## src/rtl/display_pkg.sv

```systemverilog
// Shared display timing defaults, layer word layout and counter widths
// for the sprite display path.
package display_pkg;
    localparam int DEF_H_ACTIVE = 1280;
    localparam int DEF_H_FP     = 48;
    localparam int DEF_H_SYNC   = 112;
    localparam int DEF_H_BP     = 248;
    localparam int DEF_V_ACTIVE = 1024;
    localparam int DEF_V_FP     = 1;
    localparam int DEF_V_SYNC   = 3;
    localparam int DEF_V_BP     = 38;
    localparam int DEF_PIPE_LAT = 3;
    localparam bit DEF_SYNC_POL = 1'b0;

    localparam int RGB_W   = 24;
    localparam int LAYER_W = 25;
    localparam int OPAQUE  = 0;
    localparam int COL_W   = 12;
    localparam int ROW_W   = 11;
    localparam int FCNT_W  = 16;

    localparam logic [RGB_W-1:0] DEF_BG_COLOR = 24'h000000;

    // Layer colour word: {rgb, opaque}, opaque in bit OPAQUE (LSB)
    typedef struct packed {
        logic [RGB_W-1:0] rgb;
        logic             opaque;
    } layer_t;
endpackage

```

## src/rtl/frame_scanner_if.sv

```systemverilog
// Scanner <-> layers/display bus: scan coordinates out, layer colours in,
// composited video and frame status out.
interface frame_scanner_if;
    import display_pkg::*;

    logic [COL_W-1:0]   display_col;
    logic [ROW_W-1:0]   display_row;
    logic               calc;
    logic [LAYER_W-1:0] enemy_color;
    logic [LAYER_W-1:0] player_color;
    logic [LAYER_W-1:0] bullet_color;
    logic               hit;
    logic [RGB_W-1:0]   rgb;
    logic               hsync;
    logic               vsync;
    logic               blank;
    logic               frame_start;
    logic [FCNT_W-1:0]  frame_count;

    modport master (
        output display_col, display_row, calc, hit, rgb, hsync, vsync,
               blank, frame_start, frame_count,
        input  enemy_color, player_color, bullet_color
    );

    modport slave (
        input  display_col, display_row, calc, hit, rgb, hsync, vsync,
               blank, frame_start, frame_count,
        output enemy_color, player_color, bullet_color
    );
endinterface

```

## src/rtl/pipe_delay.sv

```systemverilog
// Fixed-depth shift register with async active-low clear; lines up the
// scan timing terms with the layer colour returns.
module pipe_delay #(
    parameter int WIDTH = 3,
    parameter int DEPTH = 3
) (
    input  logic             clock,
    input  logic             reset,
    input  logic [WIDTH-1:0] d,
    output logic [WIDTH-1:0] q
);
    logic [DEPTH-1:0][WIDTH-1:0] sr;

    always_ff @(posedge clock or negedge reset) begin
        if (!reset) begin
            sr <= '0;
        end else begin
            sr[0] <= d;
            for (int i = 1; i < DEPTH; i++) sr[i] <= sr[i-1];
        end
    end

    assign q = sr[DEPTH-1];
endmodule

```

## src/rtl/frame_scanner.sv

```systemverilog
// Display scan generator and sprite-layer compositor: scan counters, calc
// window, sync timing, priority composite and enemy/bullet hit pulse.
module frame_scanner
    import display_pkg::*;
#(
    parameter int               H_ACTIVE = DEF_H_ACTIVE,
    parameter int               H_FP     = DEF_H_FP,
    parameter int               H_SYNC   = DEF_H_SYNC,
    parameter int               H_BP     = DEF_H_BP,
    parameter int               V_ACTIVE = DEF_V_ACTIVE,
    parameter int               V_FP     = DEF_V_FP,
    parameter int               V_SYNC   = DEF_V_SYNC,
    parameter int               V_BP     = DEF_V_BP,
    parameter int               PIPE_LAT = DEF_PIPE_LAT,
    parameter bit               SYNC_POL = DEF_SYNC_POL,
    parameter logic [RGB_W-1:0] BG_COLOR = DEF_BG_COLOR
) (
    input  logic            clock,
    input  logic            reset,
    frame_scanner_if.master bus
);
    localparam int H_TOTAL = H_ACTIVE + H_FP + H_SYNC + H_BP;
    localparam int V_TOTAL = V_ACTIVE + V_FP + V_SYNC + V_BP;
    localparam logic [COL_W-1:0] COL_LAST = COL_W'(H_TOTAL - 1);
    localparam logic [ROW_W-1:0] ROW_LAST = ROW_W'(V_TOTAL - 1);
    localparam logic [ROW_W-1:0] ROW_CALC = ROW_W'(V_ACTIVE);

    generate
        if (H_TOTAL > 4096 || V_TOTAL > 2048) begin : g_bad_timing
            $error("frame_scanner: H_TOTAL must be <= 4096 and V_TOTAL <= 2048");
        end
    endgenerate

    logic [COL_W-1:0]  col, col_nxt;
    logic [ROW_W-1:0]  row, row_nxt;
    logic              line_end, frame_end;
    logic              calc_q, frame_start_q;
    logic [FCNT_W-1:0] frame_count_q;

    always_comb begin
        line_end  = (col == COL_LAST);
        frame_end = line_end && (row == ROW_LAST);
        col_nxt   = line_end ? '0 : col + COL_W'(1);
        row_nxt   = row;
        if (frame_end)     row_nxt = '0;
        else if (line_end) row_nxt = row + ROW_W'(1);
    end

    // calc follows the next-cycle row so it changes together with display_row
    always_ff @(posedge clock or negedge reset) begin
        if (!reset) begin
            col           <= '0;
            row           <= '0;
            calc_q        <= 1'b0;
            frame_start_q <= 1'b0;
            frame_count_q <= '0;
        end else begin
            col           <= col_nxt;
            row           <= row_nxt;
            calc_q        <= (row_nxt >= ROW_CALC);
            frame_start_q <= frame_end;
            if (frame_end) frame_count_q <= frame_count_q + FCNT_W'(1);
        end
    end

    logic       vis, hs_raw, vs_raw;
    logic [2:0] term_d;
    logic       vis_d, hs_d, vs_d;

    always_comb begin
        vis    = (int'(col) < H_ACTIVE) && (int'(row) < V_ACTIVE);
        hs_raw = (int'(col) >= H_ACTIVE + H_FP) && (int'(col) < H_ACTIVE + H_FP + H_SYNC);
        vs_raw = (int'(row) >= V_ACTIVE + V_FP) && (int'(row) < V_ACTIVE + V_FP + V_SYNC);
    end

    pipe_delay #(.WIDTH(3), .DEPTH(PIPE_LAT)) u_align (
        .clock (clock),
        .reset (reset),
        .d     ({vis, hs_raw, vs_raw}),
        .q     (term_d)
    );

    assign vis_d = term_d[2];
    assign hs_d  = term_d[1];
    assign vs_d  = term_d[0];

    layer_t           enemy, player, bullet;
    logic [RGB_W-1:0] pix;

    assign enemy  = layer_t'(bus.enemy_color);
    assign player = layer_t'(bus.player_color);
    assign bullet = layer_t'(bus.bullet_color);

    // Lowest priority first so later assignments win
    always_comb begin
        pix = BG_COLOR;
        if (bullet.opaque) pix = bullet.rgb;
        if (enemy.opaque)  pix = enemy.rgb;
        if (player.opaque) pix = player.rgb;
    end

    logic [RGB_W-1:0] rgb_q;
    logic             hit_q, blank_q, hsync_q, vsync_q;

    always_ff @(posedge clock or negedge reset) begin
        if (!reset) begin
            rgb_q   <= '0;
            hit_q   <= 1'b0;
            blank_q <= 1'b1;
            hsync_q <= ~SYNC_POL;
            vsync_q <= ~SYNC_POL;
        end else begin
            rgb_q   <= vis_d ? pix : '0;
            hit_q   <= vis_d & enemy.opaque & bullet.opaque;
            blank_q <= ~vis_d;
            hsync_q <= hs_d ^ ~SYNC_POL;
            vsync_q <= vs_d ^ ~SYNC_POL;
        end
    end

    assign bus.display_col = col;
    assign bus.display_row = row;
    assign bus.calc        = calc_q;
    assign bus.hit         = hit_q;
    assign bus.rgb         = rgb_q;
    assign bus.hsync       = hsync_q;
    assign bus.vsync       = vsync_q;
    assign bus.blank       = blank_q;
    assign bus.frame_start = frame_start_q;
    assign bus.frame_count = frame_count_q;
endmodule

```

## src/flat_wrapper.sv

```systemverilog
// flat-port wrapper written by rule: the top's interface ports become plain ports
module frame_scanner_flat import display_pkg::*;
#(
    parameter int               H_ACTIVE = DEF_H_ACTIVE,
    parameter int               H_FP     = DEF_H_FP,
    parameter int               H_SYNC   = DEF_H_SYNC,
    parameter int               H_BP     = DEF_H_BP,
    parameter int               V_ACTIVE = DEF_V_ACTIVE,
    parameter int               V_FP     = DEF_V_FP,
    parameter int               V_SYNC   = DEF_V_SYNC,
    parameter int               V_BP     = DEF_V_BP,
    parameter int               PIPE_LAT = DEF_PIPE_LAT,
    parameter bit               SYNC_POL = DEF_SYNC_POL,
    parameter logic [RGB_W-1:0] BG_COLOR = DEF_BG_COLOR
)
  (clock, reset, bus_display_col, bus_display_row, bus_calc, bus_hit, bus_rgb, bus_hsync, bus_vsync, bus_blank, bus_frame_start, bus_frame_count, bus_enemy_color, bus_player_color, bus_bullet_color);
  frame_scanner_if bus_i ();
  input  logic clock;
  input  logic reset;
  output wire logic [$bits(bus_i.display_col)-1:0] bus_display_col;
  output wire logic [$bits(bus_i.display_row)-1:0] bus_display_row;
  output wire logic [$bits(bus_i.calc)-1:0] bus_calc;
  output wire logic [$bits(bus_i.hit)-1:0] bus_hit;
  output wire logic [$bits(bus_i.rgb)-1:0] bus_rgb;
  output wire logic [$bits(bus_i.hsync)-1:0] bus_hsync;
  output wire logic [$bits(bus_i.vsync)-1:0] bus_vsync;
  output wire logic [$bits(bus_i.blank)-1:0] bus_blank;
  output wire logic [$bits(bus_i.frame_start)-1:0] bus_frame_start;
  output wire logic [$bits(bus_i.frame_count)-1:0] bus_frame_count;
  input wire logic [$bits(bus_i.enemy_color)-1:0] bus_enemy_color;
  input wire logic [$bits(bus_i.player_color)-1:0] bus_player_color;
  input wire logic [$bits(bus_i.bullet_color)-1:0] bus_bullet_color;
  assign bus_display_col = bus_i.display_col;
  assign bus_display_row = bus_i.display_row;
  assign bus_calc = bus_i.calc;
  assign bus_hit = bus_i.hit;
  assign bus_rgb = bus_i.rgb;
  assign bus_hsync = bus_i.hsync;
  assign bus_vsync = bus_i.vsync;
  assign bus_blank = bus_i.blank;
  assign bus_frame_start = bus_i.frame_start;
  assign bus_frame_count = bus_i.frame_count;
  assign bus_i.enemy_color = bus_enemy_color;
  assign bus_i.player_color = bus_player_color;
  assign bus_i.bullet_color = bus_bullet_color;
  frame_scanner #(.H_ACTIVE(H_ACTIVE), .H_FP(H_FP), .H_SYNC(H_SYNC), .H_BP(H_BP), .V_ACTIVE(V_ACTIVE), .V_FP(V_FP), .V_SYNC(V_SYNC), .V_BP(V_BP), .PIPE_LAT(PIPE_LAT), .SYNC_POL(SYNC_POL), .BG_COLOR(BG_COLOR)) u_core (.clock(clock), .reset(reset), .bus(bus_i));
endmodule
```

## config.mk

```make
export PLATFORM = asap7
export DESIGN_NAME = frame_scanner_flat
export DESIGN_NICKNAME = d
export VERILOG_FILES = /design/src/rtl/display_pkg.sv /design/src/rtl/frame_scanner_if.sv /design/src/rtl/pipe_delay.sv /design/src/rtl/frame_scanner.sv /design/src/flat_wrapper.sv
export SDC_FILE = /design/constraint.sdc
export NUM_CORES = 1
export LEC_CHECK = 0
export BUFFER_PORTS_ARGS = -buffer_cell BUFx2_ASAP7_75t_R
export CAP_MARGIN = 20
export CORE_AREA = 1 1 15.1 15.3
export CORNER = BC
export CTS_CLUSTER_DIAMETER = 50
export DETAILED_ROUTE_END_ITERATION = 10
export DIE_AREA = 0 0 16.1 16.3
export PLACE_DENSITY = 0.53
export SETUP_SLACK_MARGIN = 20.0
export SYNTH_ARGS = -nofsm -noshare
export SYNTH_HDL_FRONTEND = slang
export SYNTH_HIERARCHICAL = 1
export SYNTH_MINIMUM_KEEP_SIZE = 0
export SYNTH_SLANG_ARGS = --single-unit
```

## constraint.sdc

```tcl
# times in ps, capacitances in fF
create_clock -name clock -period 690 [get_ports clock]
set_clock_uncertainty 5 [all_clocks]
set_input_delay 138 -clock clock [delete_from_list [all_inputs] [get_ports clock]]
set_output_delay 138 -clock clock [all_outputs]
set_load 3 [all_outputs]
```

==> results of run 1 <==
-- cell families (layout without fill, tap and decap cells) --
family,Yosys count,in the layout,share of synthesized area (%)
and+or+nand+nor,76,76,13.7
xor gates and xnor gates,27,27,8.08
AOI/OAI and AO/OA,62,62,14.4
buffers and inverters,103,246,9.85
DFF,77,77,53.8
other,2,77,0.161
-- worst max-delay path: cells and delay by family, from the launching register on --
| kind | cells | cell delay [ps] |
|---|---|---|
| buf+inv | 2 | 38 |
| flops | 1 | 65 |
-- worst max-delay path by stage --
stage	from	to	slack, ps	cells after the start
final	u_core/bus.display_row[1]	bus_display_row[1]	395	2
after global routing	u_core/bus.display_row[1]	bus_display_row[1]	388	2
after CTS	u_core/bus.display_row[1]	bus_display_row[1]	393	2
after detailed placement	bus_player_color[0]	u_core/bus.rgb[9]	394	3
after global placement	bus_player_color[0]	u_core/bus.rgb[11]	398	3
after floorplan	bus_enemy_color[0]	u_core/bus.rgb[10]	450	5
-- cells in the mapped netlist (all sizes together) --
cell / count
OR3: 13
AND4: 4
AND3: 9
NAND2: 6
OA211: 27
NOR3: 1
OR4: 11
NOR2: 6
NAND3: 2
AND5: 3
XNOR2: 26
OR5: 10
XOR2: 1
DFFASRHQN: 77
BUF: 19
AO21: 3
AND2: 10
AO221: 24
OA21: 2
INV: 84
OR2: 1
TIEHI: 2
OAI21: 6
-- power breakdown --
part | internal (W) | switching [W] | total, W
clock | 0.0000668 | 0.0000598 | 0.000127
sequential | 0.000116 | 0.00000137 | 0.000117
combinational | 0.0000197 | 0.0000221 | 0.0000418
total | 0.000202 | 0.0000833 | 0.000286
-- stage by stage --
stage | power, W | util (%)
6_report | 0.000286 | 36.4
5_1_grt | 0.000296 | 36.4
4_1_cts | 0.000289 | 36.4
3_5_place_dp | 0.000163 | 35.4
3_3_place_gp | 0.000162 | 35.4
2_1_floorplan | 0.000142 | -
-- layout make-up --
class	count	area [sq um]	share of cell area, %
clock buffers	14	1.81	2.52
clock inverters	2	0.146	0.203
inverters	84	3.94	5.48
multi-input cells	165	19.7	27.4
flip-flops and latches	77	29.2	40.6
well taps	104	3.03	4.22
tie cells	77	3.37	4.69
repair buffers	146	10.7	14.8
-- state kept, by name, summed over array words and instances (netlist names) --
signal / flops
u_core/bus.rgb: 24
u_core/bus.frame_start: 1
u_core/u_align/sr: 6
u_core/bus.display_col: 12
u_core/bus.frame_count: 16
u_core/bus.calc: 1
u_core/u_align/q: 3
u_core/bus.blank: 1
u_core/bus.display_row: 10
u_core/bus.vsync: 1
u_core/bus.hsync: 1
u_core/bus.hit: 1
-- layout by cell type (no fill, tap or decap) --
cell         Yosys  routed
BUFx4            0       9
AND3x1           9       9
NOR3x1           1       1
OAI21x1          6       6
NOR2x1           6       6
AO221x1         24      24
AO21x1           3       3
OR2x2            1       1
NAND2x1          6       6
DFFASRHQNx1     77      77
OR5x1           10      10
AND2x2          10      10
TIEHIx1          2      77
INVx3            9      11
AND5x1           3       3
BUFx2           17     146
OA21x2           2       2
BUFx3            2       1
INVx1           75      75
BUFx8            0       2
OA211x2         27      27
OR4x1           11      11
XNOR2x1          4       4
AND4x1           4       4
XNOR2x2         22      22
XOR2x2           1       1
NAND3x1          2       2
OR3x1           13      13
BUFx12           0       2
-- per-layer routing --
metal,wire (microns),vias to the layer above
M7,0,-
M6,0,0
M5,160,0
M4,110,120
M3,567,268
M2,475,2159
M1,-,1511
==> reports/results.tsv, run 1 <==
metric	value	unit
Power Density	3980	nW/um^2
critical-path cell list	INVx1, BUFx2	
CTS max path bufs	2	
Critical Path Sink Type	output pin	
CTS tree	built	
vias per inst	6.07	
ANT nets after route	0	
VDD IR max	1.10	mV
initial drt markers	139	
grt ovf	0	
r2r startpoint	u_core/bus.display_col[0]	
post-synth top area cell	DFFASRHQNx1	
Hold/Removal Path Class	flop to flop	
Clock Pin Slew Worst Setup and Hold Paths	18	ps
# H-tree levels	3	
drt first pass iters	4	
final hold vios	0	
pin count of the biggest net entering global routing	61	
CTS buffer count	9	
# DRC	0	
reg2reg setup slack	403	ps
Avg WL per Cell	1.96	microns
cts repair resizes	0	
hpwl dp	975	microns
Netlist cell types	26	
Die Area	262	sq um
Static Leakage	32.3	nW
dominant cells by area after synthesis	DFFASRHQNx1 (54%), XNOR2x2 (6.5%), AO221x1 (6.4%), INVx1 (6.0%), OA211x2 (5.8%)	
max-slew violation count	0	
post-layout net count	637	
fmax	3.39	GHz
synthesized area	54.3	sq um
CP required	547	ps
max incr delay on CP	65	ps
Non-Filler Instances	669	
Critical R2R Capture	u_core/bus.frame_count[14]	
FP Rows	52	
I/O Buffers	145	
slew margin rel.	44.5	%
area grow syn2layout	32.3	%
Core ar.	197	sq um
Worst-Margin Slew	178	ps
max cap viols	0	
CTS root buffer	BUFx4	
Worst EP arrival	152	ps
synthesized flop and latch total	77	
Filler Cell Count	1030	
Place WS	394	ps
Setup crit start kind	flop	
TNS Setup	0	ps
final setup margin	395	ps
RSZ-0062 raised after global routing	false	
layout cell share with drive strength beyond 1	41.4	%
hold path endpoint	u_core/u_align/sr[5]	
Final min period	295	ps
outcome	finished clean	
Setup Buffers After CTS	0	
R2R cell count	5	
Crit-path slowest cell	DFFASRHQNx1	
Seq/Total Area, Yosys	53.8	%
cell area after layout	71.8	sq um
post-synth top area share	53.8	%
GRT M3 Usage	10.9	%
Setup CP Type	flop to output pin	
dpl cell area	69.9	sq um
cts-stage hold buffer count	0	
Placer Congestion	0.520	
antenna cells	0	
Hold Slack	26.9	ps
total wire length	1.31	mm
first-pass GRT wire length	2.00	mm
number of synthesis warnings	34	
# IOs	146	
die outline width	16.1	microns
crit path max fanout	9	
average size of a mapped cell	0.156	sq um
GRT Total Usage	6.05	%
Sink Count	77	
GR Util M2	12.5	%
GR peak layer	M2	
period utilisation layout	42.7	%
Via Count	4058	
global-route M4 utilization	1.93	%
post-placement cell count	653	
final setup fails	0	
Skew-Pair Late Insertion Delay	47	ps
number of global-route vias before repair	3962	
die height	16.3	microns
Post-Syn Instances	347	
initial core utilization	27.5	%
Hold Path Depth	1	
HP Start	u_core/u_align/sr[2]	
No activity file was read; power rests on OpenSTA's default activity.
==> run 2: changes to the inputs <==
Settings changed: PLACE_DENSITY 0.53 to 0.55.
Clock period 690 ps to 250 ps, I/O delays scaled along.
==> run 2 against run 1 <==
Effect of this change: register-to-register slack worse by 380 ps; setup slack lost 370 ps; core utilization is 0.98 points higher; largest cell class unchanged.
==> reports/results.tsv, run 2 (same netlist as run 1, synthesis figures left out) <==
metric	value	unit	change
outcome	finished clean		
grt ovf	0		unchanged
P_int	0.000530	W	+160%
critical-path cell list	OR5x1, OR4x2, OR3x1, OR3x1, XNOR2x2		
Power Density	10400	nW/um^2	+160%
M2 WL	463	microns	-2.5%
Critical Path Sink Type	flop		
ANT nets after route	0		unchanged
Hold Slack	4.88	ps	-22.0 ps
# DRC	0		unchanged
Pwr Total	0.000770	W	+170%
Critical R2R Capture	u_core/bus.frame_count[14]		
initial core utilization	27.5	%	unchanged
Clock Pin Slew Worst Setup and Hold Paths	20	ps	+2 ps
Skew-Pair Late Insertion Delay	48	ps	about the same
Hold/Removal Path Class	input pin to flop		
post-layout net count	660		+3.6%
CTS max path bufs	2		unchanged
initial drt markers	174		+25%
CTS root buffer	BUFx4		
max-slew violation count	0		unchanged
max cap viols	0		unchanged
RSZ-0062 raised after global routing	true		
crit path max fanout	6		-3
r2r startpoint	u_core/bus.frame_count[0]		
area grow syn2layout	35.8	%	
TNS Setup	0	ps	unchanged
Worst setup startpoint	u_core/bus.frame_count[0]		
VDD IR max	3.09	mV	+180%
FP Rows	52		unchanged
fmax	4.41	GHz	
Final min period	227	ps	
total wire length	1.29	mm	-1.7%
drt first pass iters	4		unchanged
# IOs	146		unchanged
I/O Buffers	145		unchanged
max incr delay on CP	45	ps	-20 ps
Hold Path Depth	2		+1
M3 WL	597	microns	+5.3%
# H-tree levels	3		unchanged
die outline width	16.1	microns	unchanged
period utilisation layout	90.7	%	
share of power burned in registers	42.0	%	+0.9 points
Core ar.	197	sq um	unchanged
Clock power frac	42.7	%	-1.6 points
Crit-path slowest cell	DFFASRHQNx1		
switch share	31.1	%	+2.0 points
vias per inst	6.08		+0.23%
final hold vios	0		unchanged
HP Start	bus_bullet_color[0]		
reg2reg setup slack	23	ps	-379 ps
Die Area	262	sq um	unchanged
hpwl dp	990	microns	+1.5%
number of global-route vias before repair	4060		+2.5%
Placer Congestion	0.548		+5.3%
Static Leakage	35.4	nW	+9.6%
antenna cells	0		unchanged
hold path endpoint	u_core/bus.hit		
slew margin rel.	75.6	%	+31 points
layout cell share with drive strength beyond 1	44.0	%	+2.6 points
Sink Count	77		unchanged
sw power	0.000239	W	+190%
pin count of the biggest net entering global routing	33		-46%
die height	16.3	microns	unchanged
CP required	279	ps	-268 ps
Worst-Margin Slew	78.2	ps	-99.4 ps
max reg flops	24		unchanged
CTS tree	built		
cell mode on critical path	OR3x1		
most common cell after layout, fill and taps aside	BUFx2		
Avg WL per Cell	1.87	microns	-4.9%
Setup CP Type	flop to flop		
Setup crit start kind	flop		
Via Count	4207		+3.7%
first-pass GRT wire length	1.99	mm	-0.15%
M4 WL	109	microns	-0.91%
final setup fails	0		unchanged
Worst EP arrival	256	ps	+104 ps
GRT Total Usage	5.89	%	-0.16 points
CTS buffer count	9		unchanged
R2R cell count	5		unchanged
combinational group share of total power	15.3	%	+0.7 points
commonest non-fill, non-tap cells in the layout	BUFx2 (147), DFFASRHQNx1 (77), TIEHIx1 (77), INVx1 (74), OA211x2 (27)		
-- run 2: changes by cell type in the layout (fill, tap and decap cells not counted) --
cell	delta
BUFx2	+1
BUFx3	+21
BUFx6f	+1
BUFx8	-2
INVx1	-1
INVx2	+1
INVx4	+1
INVx5	+1
OR4x1	-1
OR4x2	+1
-- run 2: repair_timing --
| item | 4_1_cts | 5_1_grt |
|---|---|---|
| hold buffers | 1 | 0 |
| endpoints found under the setup margin | 0 | 8 |
| hold endpoints to repair | 7 | 0 |
| setup buffers | 0 | 4 |
| gates resized for setup | 0 | 2 |
-- run 2: per-layer routing --
layer | up-vias | GRT usage, % | share of wire, %
M3 | 284 | 11.3 | 46
M4 | 112 | 1.90 | 8.4
M5 | 2 | 3.72 | 9.2
M7 | - | 0 | 0
M6 | 2 | 0 | 0
M1 | 1559 | - | -
M2 | 2248 | 12.3 | 36
-- run 2: worst max-delay path: cells and delay by family (launching register included) --
| kind | cells | cell delay, ps |
|---|---|---|
| xor+xnor | 1 | 22 |
| flops | 1 | 45 |
| simple gates | 4 | 139 |
-- run 2: layout make-up --
cell class	count	area, sq um
multi-input cells	165	19.7
repair buffers	169	12.7
flip-flops and latches	77	29.2
clock inverters	4	0.335
clock buffers	12	1.46
tie cells	77	3.37
fillers	985	123
well taps	104	3.03
inverters	84	3.95
-- run 2: metrics by stage --
| stage | setup slack [ps] | util [%] | area [sq um] | std cells |
|---|---|---|---|---|
| 3_5_place_dp | 24.7 | 36.3 | 71.5 | 671 |
| 3_3_place_gp | 26.5 | 36.3 | 71.5 | 671 |
| 4_1_cts | 20.6 | 37.2 | 73.4 | 688 |
| 2_1_floorplan | 20.8 | - | 57.6 | 422 |
| 5_1_grt | 19.7 | 37.4 | 73.7 | 692 |
| 6_report | 23.1 | 37.4 | 73.7 | 692 |
-- run 2: how the worst max path moves through the flow --
stage	to	slack (ps)	depth (start not counted)
finish	u_core/bus.frame_count[14]	23	5
global route	u_core/bus.frame_count[7]	20	6
CTS	u_core/bus.frame_count[14]	21	5
global placement	u_core/bus.frame_count[14]	27	5
floorplan	u_core/bus.frame_count[3]	21	6
detailed placement	u_core/bus.frame_count[14]	25	5
-- run 2: power by group through the flow --
stage | logic, W | registers, W | clock network (W)
3_5_place_dp | 0.000118 | 0.000333 | 0
6_report | 0.000118 | 0.000323 | 0.000328
3_3_place_gp | 0.000117 | 0.000333 | 0
5_1_grt | 0.000124 | 0.000324 | 0.000349
2_1_floorplan | 0.0000609 | 0.000332 | 0
4_1_cts | 0.000118 | 0.000323 | 0.000335
==> run 3: changes to the inputs <==
Settings changed: CORE_AREA 1 1 15.1 15.3 to 1 1 19.1 12.1, DIE_AREA 0 0 16.1 16.3 to 0 0 20.1 13.1.
==> run 3 against run 2 <==
Effect of this change: core utilization grew 0.20 points; maximum frequency grew 0.16%; critical path depth grew 1; non-clock buffer count grew 1; sequential power is essentially flat; die area grew 0.34%; largest power group is now registers.
==> reports/results.tsv, run 3 (same netlist as run 1, synthesis figures left out) <==
metric	value	unit	change
outcome	finished clean		
GRT Total Usage	6.31	%	+0.42 points
max cap viols	0		unchanged
Sink Count	77		unchanged
Critical Path Sink Type	flop		
Power Density	10200	nW/um^2	-1.9%
CTS tree	built		
die outline width	20.1	microns	+25%
hold path endpoint	u_core/bus.hit		
vias per inst	6.41		+5.5%
max incr delay on CP	45	ps	about the same
CP required	281	ps	+2 ps
initial drt markers	159		-8.6%
max-slew violation count	0		unchanged
Die Area	263	sq um	+0.34%
post-layout net count	661		+0.15%
die height	13.1	microns	-20%
Worst EP arrival	257	ps	about the same
CTS max path bufs	2		unchanged
Via Count	4289		+1.9%
crit path max fanout	20		+14
fmax	4.41	GHz	+0.16%
initial core utilization	27.9	%	+0.33 points
M2 WL	581	microns	+25%
Skew-Pair Late Insertion Delay	49	ps	about the same
Setup CP Type	flop to flop		
# IOs	146		unchanged
slew margin rel.	64.5	%	-11 points
total wire length	1.36	mm	+5.3%
I/O Buffers	145		unchanged
Avg WL per Cell	2.03	microns	+9.0%
drt first pass iters	4		unchanged
pin count of the biggest net entering global routing	49		+48%
antenna cells	0		unchanged
Crit path max-delay family	simple AND/OR/NAND/NOR gates		
Setup crit start kind	flop		
VDD IR max	2.47	mV	-20%
Clock Pin Slew Worst Setup and Hold Paths	20	ps	about the same
Hold Path Depth	2		unchanged
Crit-path slowest cell	DFFASRHQNx1		
area grow syn2layout	34.9	%	
highest routed layer	M5		
R2R cell count	6		+1
RSZ-0062 raised after global routing	false		
final setup fails	0		unchanged
number of global-route vias before repair	3910		-3.7%
# DRC	0		unchanged
ANT nets after route	0		unchanged
dpl cell area	70.6	sq um	-1.2%
Critical path buffers and inverters	1		+1
M4 WL	192	microns	+76%
Hold/Removal Path Class	input pin to flop		
M3 WL	531	microns	-11%
critical-path cell list	OR3x1, OR5x1, OR4x1, BUFx6f, OR3x1, XNOR2x2		
Placer Congestion	0.575		+5.0%
r2r startpoint	u_core/bus.display_col[0]		
commonest non-fill, non-tap cells in the layout	BUFx2 (146), DFFASRHQNx1 (77), TIEHIx1 (77), INVx1 (75), OA211x2 (27)		
first-pass GRT wire length	2.08	mm	+4.2%
layout cell share with drive strength beyond 1	44.0	%	-0.075 points
period utilisation layout	90.6	%	-0.15 points
cell area after layout	73.2	sq um	-0.65%
# H-tree levels	3		unchanged
Worst-Margin Slew	114	ps	+35.5 ps
Final min period	227	ps	-0.363 ps
TNS Setup	0	ps	unchanged
FP Rows	40		-23%
Critical R2R Capture	u_core/bus.frame_count[14]		
Core ar.	195	sq um	-1.2%
max reg flops	24		unchanged
reg2reg setup slack	23	ps	about the same
Hold Slack	3.77	ps	-1.11 ps
HP Start	bus_bullet_color[0]		
cell mode on critical path	OR3x1		
hpwl dp	1.04	mm	+5.1%
grt ovf	0		unchanged
Static Leakage	35.6	nW	+0.73%
CTS buffer count	9		unchanged
most common cell after layout, fill and taps aside	BUFx2		
final hold vios	0		unchanged
CTS root buffer	BUFx4		
[run 3: cell count changes in the layout (fill, tap and decap cells not counted), sizes merged]
cell and change:
BUF -1, CKINVDC +1, INV +1
[run 3: where the power goes]
| part | internal (W) | leakage (nW) | switching, W |
|---|---|---|---|
| clock network | 0.000129 | 1.30 | 0.000180 |
| registers | 0.000319 | 8.40 | 0.00000379 |
| logic | 0.0000557 | 25.9 | 0.0000623 |
| total | 0.000504 | 35.6 | 0.000247 |
[run 3: final cells by class]
cell class                 count  area, sq um
tie                           77         3.37
timing repair buffer         170         12.9
clock buffer                  10         1.15
multi-input combinational    165         19.7
sequential                    77         29.2
clock inverter                 6        0.729
fill                         976          122
inverter                      84         3.94
tap                           80         2.33
[run 3: through the flow]
step                setup WS (ps)  cells  total power (W)  util, %
global route                 19.0    669         0.000780     37.6
CTS                          20.0    664         0.000758     37.4
floorplan                    20.8    422         0.000393        -
finish                       23.5    669         0.000750     37.6
global placement             24.6    645         0.000449     36.3
detailed placement           21.1    645         0.000450     36.3
[run 3: worst max path at each step]
stage	from	end	slack (ps)	cells past startpoint
finish	u_core/bus.display_col[0]	u_core/bus.frame_count[14]	23	6
global route	u_core/bus.display_col[0]	u_core/bus.frame_count[7]	19	6
CTS	u_core/bus.display_col[3]	u_core/bus.frame_count[7]	20	6
detailed placement	u_core/bus.display_col[11]	u_core/bus.frame_count[7]	21	6
global placement	u_core/bus.display_col[2]	u_core/bus.frame_count[7]	25	6
floorplan	u_core/bus.display_col[0]	u_core/bus.frame_count[3]	21	6
[run 3: metal layers]
layer | track usage (%) | vias to the layer above
M5 | 1.80 | 0
M1 | - | 1561
M6 | 0 | 0
M2 | 16.0 | 2267
M3 | 10.0 | 388
M4 | 3.57 | 73
M7 | 0 | -
[run 3: worst reg2reg max path, stage by stage, from the launching register on]
cell,delay (ps)
DFFASRHQNx1,45
OR3x1,27
OR5x1,34
OR4x1,28
BUFx6f,18
OR3x1,35
XNOR2x2,22
[run 3: what timing repair did]
item | 4_1_cts | 5_1_grt
resized for setup | 1 | 3
pin swaps | 0 | 4
setup buffers | 2 | 5
endpoints found under the hold margin | 3 | 0
hold buffers | 1 | 0
endpoints found under the setup margin | 6 | 13
